$ cat src/rtl/st2_pipeline_sequencer.sv
// Stage-2 control sequencer: converts hazard-unit decisions into PC/pipeline
// enables and flushes, and sequences exception entry and halt drain.
module st2_pipeline_sequencer #(
  parameter logic [15:0] EXC_VECTOR   = 16'h0100,
  parameter int unsigned DRAIN_CYCLES = 3,
  parameter int unsigned CNT_W        = 8
) (
  input  logic             clk,
  input  logic             rst_n,
  input  logic             change_pc,
  input  logic             mem_bubble,
  input  logic             pc_bubble,
  input  logic             halt_req,
  input  logic             alu_exception,
  input  logic             illegal_op,
  input  logic [15:0]      ex_pc,
  input  logic [15:0]      ex_error_val,
  input  logic             resume,
  output logic             pc_write,
  output logic [1:0]       pc_sel,
  output logic             ifid_write,
  output logic             ifid_flush,
  output logic             idex_flush,
  output logic             exmem_flush,
  output logic [15:0]      epc,
  output logic [15:0]      err_val,
  output logic [1:0]       cause,
  output logic [CNT_W-1:0] exc_count,
  output logic             halted,
  output logic [2:0]       state
);

  typedef enum logic [2:0] {
    S_RUN    = 3'd0,
    S_EXC    = 3'd1,
    S_DRAIN  = 3'd2,
    S_HALTED = 3'd3
  } state_t;

  // The PC mux lives outside this block; the vector must be half-word aligned.
  if (DRAIN_CYCLES < 1 || DRAIN_CYCLES > 15 || EXC_VECTOR[0]) begin : g_bad_param
    $error("st2_pipeline_sequencer: bad DRAIN_CYCLES or unaligned EXC_VECTOR");
  end

  state_t     cur_state, nxt_state;
  logic [3:0] drain_cnt, drain_nxt;
  logic       halted_nxt;
  logic       capture;
  logic       fault;

  assign fault = alu_exception | illegal_op;
  assign state = cur_state;

  always_comb begin
    nxt_state   = cur_state;
    drain_nxt   = drain_cnt;
    halted_nxt  = halted;
    capture     = 1'b0;
    pc_write    = 1'b0;
    pc_sel      = 2'b00;
    ifid_write  = 1'b0;
    ifid_flush  = 1'b0;
    idex_flush  = 1'b0;
    exmem_flush = 1'b0;

    case (cur_state)
      S_RUN: begin
        if (fault) begin
          ifid_flush  = 1'b1;
          idex_flush  = 1'b1;
          exmem_flush = 1'b1;
          capture     = 1'b1;
          nxt_state   = S_EXC;
        end else if (halt_req) begin
          ifid_flush = 1'b1;
          drain_nxt  = 4'(DRAIN_CYCLES - 1);
          nxt_state  = S_DRAIN;
        end else if (mem_bubble) begin
          idex_flush = 1'b1;
        end else if (change_pc) begin
          pc_write   = 1'b1;
          pc_sel     = 2'b01;
          ifid_write = 1'b1;
          ifid_flush = 1'b1;
        end else if (pc_bubble) begin
          ifid_write = 1'b1;
          ifid_flush = 1'b1;
        end else begin
          pc_write   = 1'b1;
          ifid_write = 1'b1;
        end
      end
      S_EXC: begin
        pc_write   = 1'b1;
        pc_sel     = 2'b10;
        ifid_write = 1'b1;
        ifid_flush = 1'b1;
        nxt_state  = S_RUN;
      end
      S_DRAIN: begin
        if (fault) begin
          ifid_flush  = 1'b1;
          idex_flush  = 1'b1;
          exmem_flush = 1'b1;
          capture     = 1'b1;
          nxt_state   = S_EXC;
        end else begin
          ifid_flush = 1'b1;
          if (drain_cnt == 4'd0) begin
            nxt_state  = S_HALTED;
            halted_nxt = 1'b1;
          end else begin
            drain_nxt = drain_cnt - 4'd1;
          end
        end
      end
      S_HALTED: begin
        ifid_flush  = 1'b1;
        idex_flush  = 1'b1;
        exmem_flush = 1'b1;
        if (resume) begin
          halted_nxt = 1'b0;
          nxt_state  = S_RUN;
        end
      end
      default: begin
        ifid_flush  = 1'b1;
        idex_flush  = 1'b1;
        exmem_flush = 1'b1;
        nxt_state   = S_RUN;
      end
    endcase

    // Held reset forces a safe, fully flushed pipeline regardless of state.
    if (!rst_n) begin
      pc_write    = 1'b0;
      pc_sel      = 2'b00;
      ifid_write  = 1'b0;
      ifid_flush  = 1'b1;
      idex_flush  = 1'b1;
      exmem_flush = 1'b1;
    end
  end

  always_ff @(posedge clk or negedge rst_n) begin
    if (!rst_n) begin
      cur_state <= S_RUN;
      drain_cnt <= '0;
      halted    <= 1'b0;
      epc       <= '0;
      err_val   <= '0;
      cause     <= 2'b00;
      exc_count <= '0;
    end else begin
      cur_state <= nxt_state;
      drain_cnt <= drain_nxt;
      halted    <= halted_nxt;
      if (capture) begin
        epc     <= ex_pc;
        err_val <= ex_error_val;
        cause   <= {illegal_op, alu_exception};
        if (exc_count != '1) exc_count <= exc_count + CNT_W'(1);
      end
    end
  end

endmodule

$ cat config.mk
export PLATFORM = asap7
export DESIGN_NAME = st2_pipeline_sequencer
export DESIGN_NICKNAME = d
export VERILOG_FILES = /design/src/rtl/st2_pipeline_sequencer.sv
export SDC_FILE = /design/constraint.sdc
export NUM_CORES = 1
export LEC_CHECK = 0
export BUFFER_PORTS_ARGS = -buffer_cell BUFx3_ASAP7_75t_R
export CELL_PAD_IN_SITES_DETAIL_PLACEMENT = 1
export CELL_PAD_IN_SITES_GLOBAL_PLACEMENT = 2
export CORE_UTILIZATION = 34
export CORNER = TC
export CTS_BUF_LIST = BUFx16f_ASAP7_75t_R
export CTS_CLUSTER_DIAMETER = 50
export DETAILED_ROUTE_END_ITERATION = 12
export PLACE_DENSITY = 0.83
export SETUP_SLACK_MARGIN = 10.0
export SLEW_MARGIN = 20
export SYNTH_ARGS = -nofsm -noshare
export SYNTH_HDL_FRONTEND = slang
export SYNTH_SLANG_ARGS = --single-unit
export TNS_END_PERCENT = 50
$ cat constraint.sdc
# times in ps, capacitances in fF
create_clock -name clk -period 400 [get_ports clk]
set_input_delay 0 -clock clk [delete_from_list [all_inputs] [get_ports clk]]
set_output_delay 0 -clock clk [all_outputs]
set_load 1 [all_outputs]
-- Yosys cells after proc, flatten, opt, wreduce, memory -nomap -nowiden
Index checks and enable logic that the tools add are counted.
- word-level logic and storage cells: 80
- output and inout port bits: 53
- register bits after elaboration: 50
- input port bits: 41
- muxes and demuxes: 49
- reductions and logical operators: 9
- bitwise logic cells: 1
- eq/ne operators: 12
- $add $sub $neg: 2
- operator list (kind ; count):
    $mux W1 ; 31
    $mux W4 ; 4
    $mux W3 ; 5
    $ne A2 B2 Y1 const B ; 6
    $pmux W3 S3 ; 1
    $add A8 B1 Y8 const B ; 1
    $ne A8 B8 Y1 const B ; 1
    $pmux W1 S2 ; 4
    $pmux W4 S2 ; 1
    $eq A3 B2 Y1 const B ; 2
    $ne A3 B3 Y1 const B ; 2
    $reduce_and A5 Y1 ; 1
    $logic_not A4 Y1 ; 1
    $pmux W2 S2 ; 1
    $reduce_and A4 Y1 ; 1
    $reduce_bool A2 Y1 ; 2
    $sub A4 B1 Y4 const B ; 1
    $eq A3 B1 Y1 const B ; 1
    $logic_not A3 Y1 ; 1
    $pmux W1 S3 ; 1
    $reduce_and A3 Y1 ; 1
    $mux W2 ; 1
    $reduce_and A2 Y1 ; 1
    $reduce_or A2 Y1 ; 1
    $or A1 B1 Y1 ; 1

-- Logic depth before layout (Yosys ltp)
- depth after elaboration: 7
- depth in mapped cells: 5
- mapped depth without buffers: 4

-- Worst setup path before layout
No wires, ideal clock.
- path kind: register to register
- from: register exc_count[0]
- to: register exc_count[3]
- buffers on the path: 0
- path slack: 146.7 ps
- arrival time: 227.3 ps
- cell stages (with the launch flop): 5
- clock period less this slack: 253.3 ps
- data required time: 374.0 ps
- setup time: 26.0 ps
- cell sequence: DFFASRHQNx1 -> OR4x1 -> OR5x2 -> NAND3x1 -> XNOR2x1
- word-level cells in the longest chain between the ends: 2
- elaborated cells on any way between the ends: 3
- classes of those cells: add/sub: 1; eq/ne: 1; reduce/logical: 1
- RTL lines (item ; RTL line ; source):
    start: declaration ; 28 ; output logic [CNT_W-1:0] exc_count,
    start signal: assignment ; 162 ; if (exc_count != '1) exc_count <= exc_count + CNT_W'(1);
    parallel branches: the longest is 2 deep, another holds $add A8 B1 Y8 ; - ;
Parallel ways; which one is timed is not known.
A chain may end at the register's enable or synchronous reset.

-- Worst setup path after layout
- from: register cur_state[0] (netlist: state[0])
- to: register exc_count[3]
- word-level cells in the longest chain between the ends: 4
- elaborated cells on any way between the ends: 5
- classes of those cells: eq/ne: 1; mux: 1; reduce/logical: 3
- RTL lines (item ; RTL line ; source):
    start: declaration ; 45 ; state_t cur_state, nxt_state;
    start signal: assignment ; 155 ; cur_state <= nxt_state;
    $eq A3 B2 Y1 / $logic_not A3 Y1 (equally long branches) ; 66 ; case (cur_state)
    $reduce_or A2 Y1 (no line) (*) ; - ;
    $mux W1 (*) ; - ;
    $reduce_and A2 Y1 (no line) (*) ; - ;
Every way passes the cells marked *; elsewhere a longest branch is shown, timed or not.

==> flow_summary_export.csv <==
group,metric,value,unit
sta,rsz0062_at_grt,"false",
clocking,clock_latency,42,ps
yosys,synth_cells,243,
critical_path,cp-start-kind,"flop",
global_routing,grt_pass1_wl,1370,um
run,max_cap_viol_count,0,
finish,syn2layout_area_growth,47.0,%
yosys,synth-compound-area-share,15.1,%
yosys,yosys.area.top_type,"DFFASRHQNx1",
routing,drc_errors,0,
clocking,cts.clk_slew.worst_paths,13,ps
global_routing,grt_pass1_vias,2761,
finish,fin_util,51.8,%
sta,layout_setup_ws,118,ps
routing,viasPerCell,5.55,
critical_path,critical_path_required,423,ps
clocking,cts_resized,0,
critical_path,crit_arrival,305,ps
yosys,synth_comb_area_leader,"simple AND/OR/NAND/NOR gates",
sta,finalSetupTns,0,ps
yosys,yosys.area_share.xor_xnor,2.05,%
yosys,ys_types,31,
global_routing,grt-ovfl-total,0,
placement,hpwl,581,um
floorplan,rows,36,
yosys,synth-simple-area-share,19.1,%
pwr,ir_drop,3790,uV
sta,finalHoldViolCount,0,
yosys,synth_most_common_cell,"INVx1",
hold_path,hold_path.class,"primary input to async pin",
global_routing,grt_start_max_net_pins,50,
placement,io_buffers,92,
status,status,"complete, no violations",
placement,gp_congestion,0.523,
routing,via_count,2720,
routing,routed_wl,830,um
clocking,cts_tree,"done",
clocking,holdBufCountCts,34,
yosys,syn-cell-area,34.2,um2
clocking,cts_max_level,2,
clocking,root_buffer,"BUFx16f",
finish,fill_cells,708,
yosys,yosysTopAreaCellShare,54.3,%
pwr,cellPowerDensity,13000,nW/um2
yosys,yosys_warnings,1,
placement,pre_cts_ws,110,ps
pwr,total_leakage_power,0.0374,uW
clocking,post-cts-setup-buffer-count,0,
yosys,syn_area_per_cell,0.141,um2
clocking,cts_buffers,5,
sta,setup_violations,0,
finish,diodes,0,
sta,final.period_utilization,70.4,%
yosys,synthTopCellsByArea,"DFFASRHQNx1 (54%), AO21x1 (10%), AND2x2 (9.7%)",
yosys,synth-seq-cells,49,
critical_path,rrSetupSlack,118,ps
floorplan,dieArea,145,um2
yosys,ys_seq_area_share,54.3,%
floorplan,die_x,12.0,um
sta,slew_violations,0,
sta,slew_headroom,54.6,%
sta,fin_skew,3.15,ps
sta,whs,2.43,ps
yosys,synth_adder_area_share,0,%
finish,drive_above_1_share,45.0,%
routing,wire_per_inst,1.69,um
floorplan,core-area,97.1,um2
floorplan,die-height,12.0,um
floorplan,num_io_pins,94,
critical_path,cp_max_fo,36,
yosys,synth_common_cells,"INVx1 (51), DFFASRHQNx1 (49), AO21x1 (40), AND2x2 (38)",
global_routing,grt_usage,7.22,%
yosys,synth_async_sr_flop_share,100,%
sta,worstMarginPinSlew,145,ps
routing,ant_nets,0,
finish,layout.nets,458,
clocking,clkSinkCount,49,
yosys,synth_ff_type,"DFFASRHQNx1",
sta,post-route-min-period,282,ps
critical_path,setup.worst_path.end_class,"flop",
critical_path,crit_type,"flop to flop",
routing,dr.pass1.iters,3,
sta,timing.fmax,3.55,GHz
routing,drt_iter0_drc,68,
clocking,cts_buffer_depth,2,
floorplan,start_util,35.2,%
-- where the power goes --
group	leakage, uW	switching [uW]	internal (uW)
logic	0.0261	122	145
clock network	0.00286	59.3	90.3
registers	0.00851	31.3	207
total	0.0374	213	443
-- layout by cell type (no fill, tap or decap), drive strengths merged --
master     count
OA22           1
AO21          40
NAND2          6
AO221          1
INV           56
AOI22          1
OR5            3
OA21           4
OR3            3
TIEHI         49
NOR2           5
NAND3          1
XNOR2          4
OA211          1
AND3           8
DFFASRHQN     49
TIELO          1
BUF          134
AND4           3
AOI21          3
OR4            2
OAI21          3
AND2          39
OR2            1
-- critical path, cell delays in order, from the launching register on --
cell and delay [ps]:
DFFASRHQNx1 93, OA21x2 74, AND2x2 47, NAND3x1 22, XNOR2x1 24
-- per-stage QoR --
step / total power, uW / instance area (um2) / std cells
finish: 655 / 50.3 / 490
global route: 683 / 50.3 / 490
CTS: 661 / 50.2 / 489
detailed placement: 504 / 45.9 / 447
global placement: 502 / 45.9 / 447
floorplan: 398 / 36.3 / 291
-- layout make-up --
class | instances | area, um2 | share of cell area (%)
flip-flops and latches | 49 | 18.6 | 36.9
clock buffers | 5 | 1.60 | 3.19
well taps | 72 | 2.10 | 4.18
clock inverters | 3 | 0.262 | 0.522
tie cells | 50 | 2.19 | 4.35
inverters | 53 | 2.36 | 4.70
multi-input cells | 129 | 12.4 | 24.7
repair buffers | 129 | 10.8 | 21.4
-- routing by layer --
metal,GRT usage (%),wire [um],vias to the layer above
M1,-,-,1045
M2,17.5,349,1481
M3,13.1,367,147
M4,2.50,75,47
M5,2.61,38,0
M6,0,0,0
M7,0,0,-
-- kinds of logic after synthesis --
group / Yosys count
flip-flops: 49
buffers and inverters: 63
AND/OR/NAND/NOR: 71
other: 2
XOR/XNOR: 4
AO/OA/AOI/OAI: 54
-- path summary, 6_finish.rpt --
check	start	to	cells after the start
max	state[0]$_DFFE_PN0P_	exc_count[3]$_DFFE_PN0P_	4
min	rst_n	epc[2]$_DFFE_PN0P_	2
max reg2reg	state[0]$_DFFE_PN0P_	exc_count[3]$_DFFE_PN0P_	4
min reg2reg	drain_cnt[3]$_DFFE_PN0P_	drain_cnt[3]$_DFFE_PN0P_	1
max in group asynchronous	rst_n	state[1]$_DFFE_PN0P_	2
min in group clk	halt_req	drain_cnt[1]$_DFFE_PN0P_	4
-- registers in the layout, indices dropped and copies added, names as in the netlist --
name and cells:
cause 2, drain_cnt 4, epc 16, err_val 16, exc_count 8, halted 1, state 2
No activity file was read; power rests on OpenSTA's default activity.
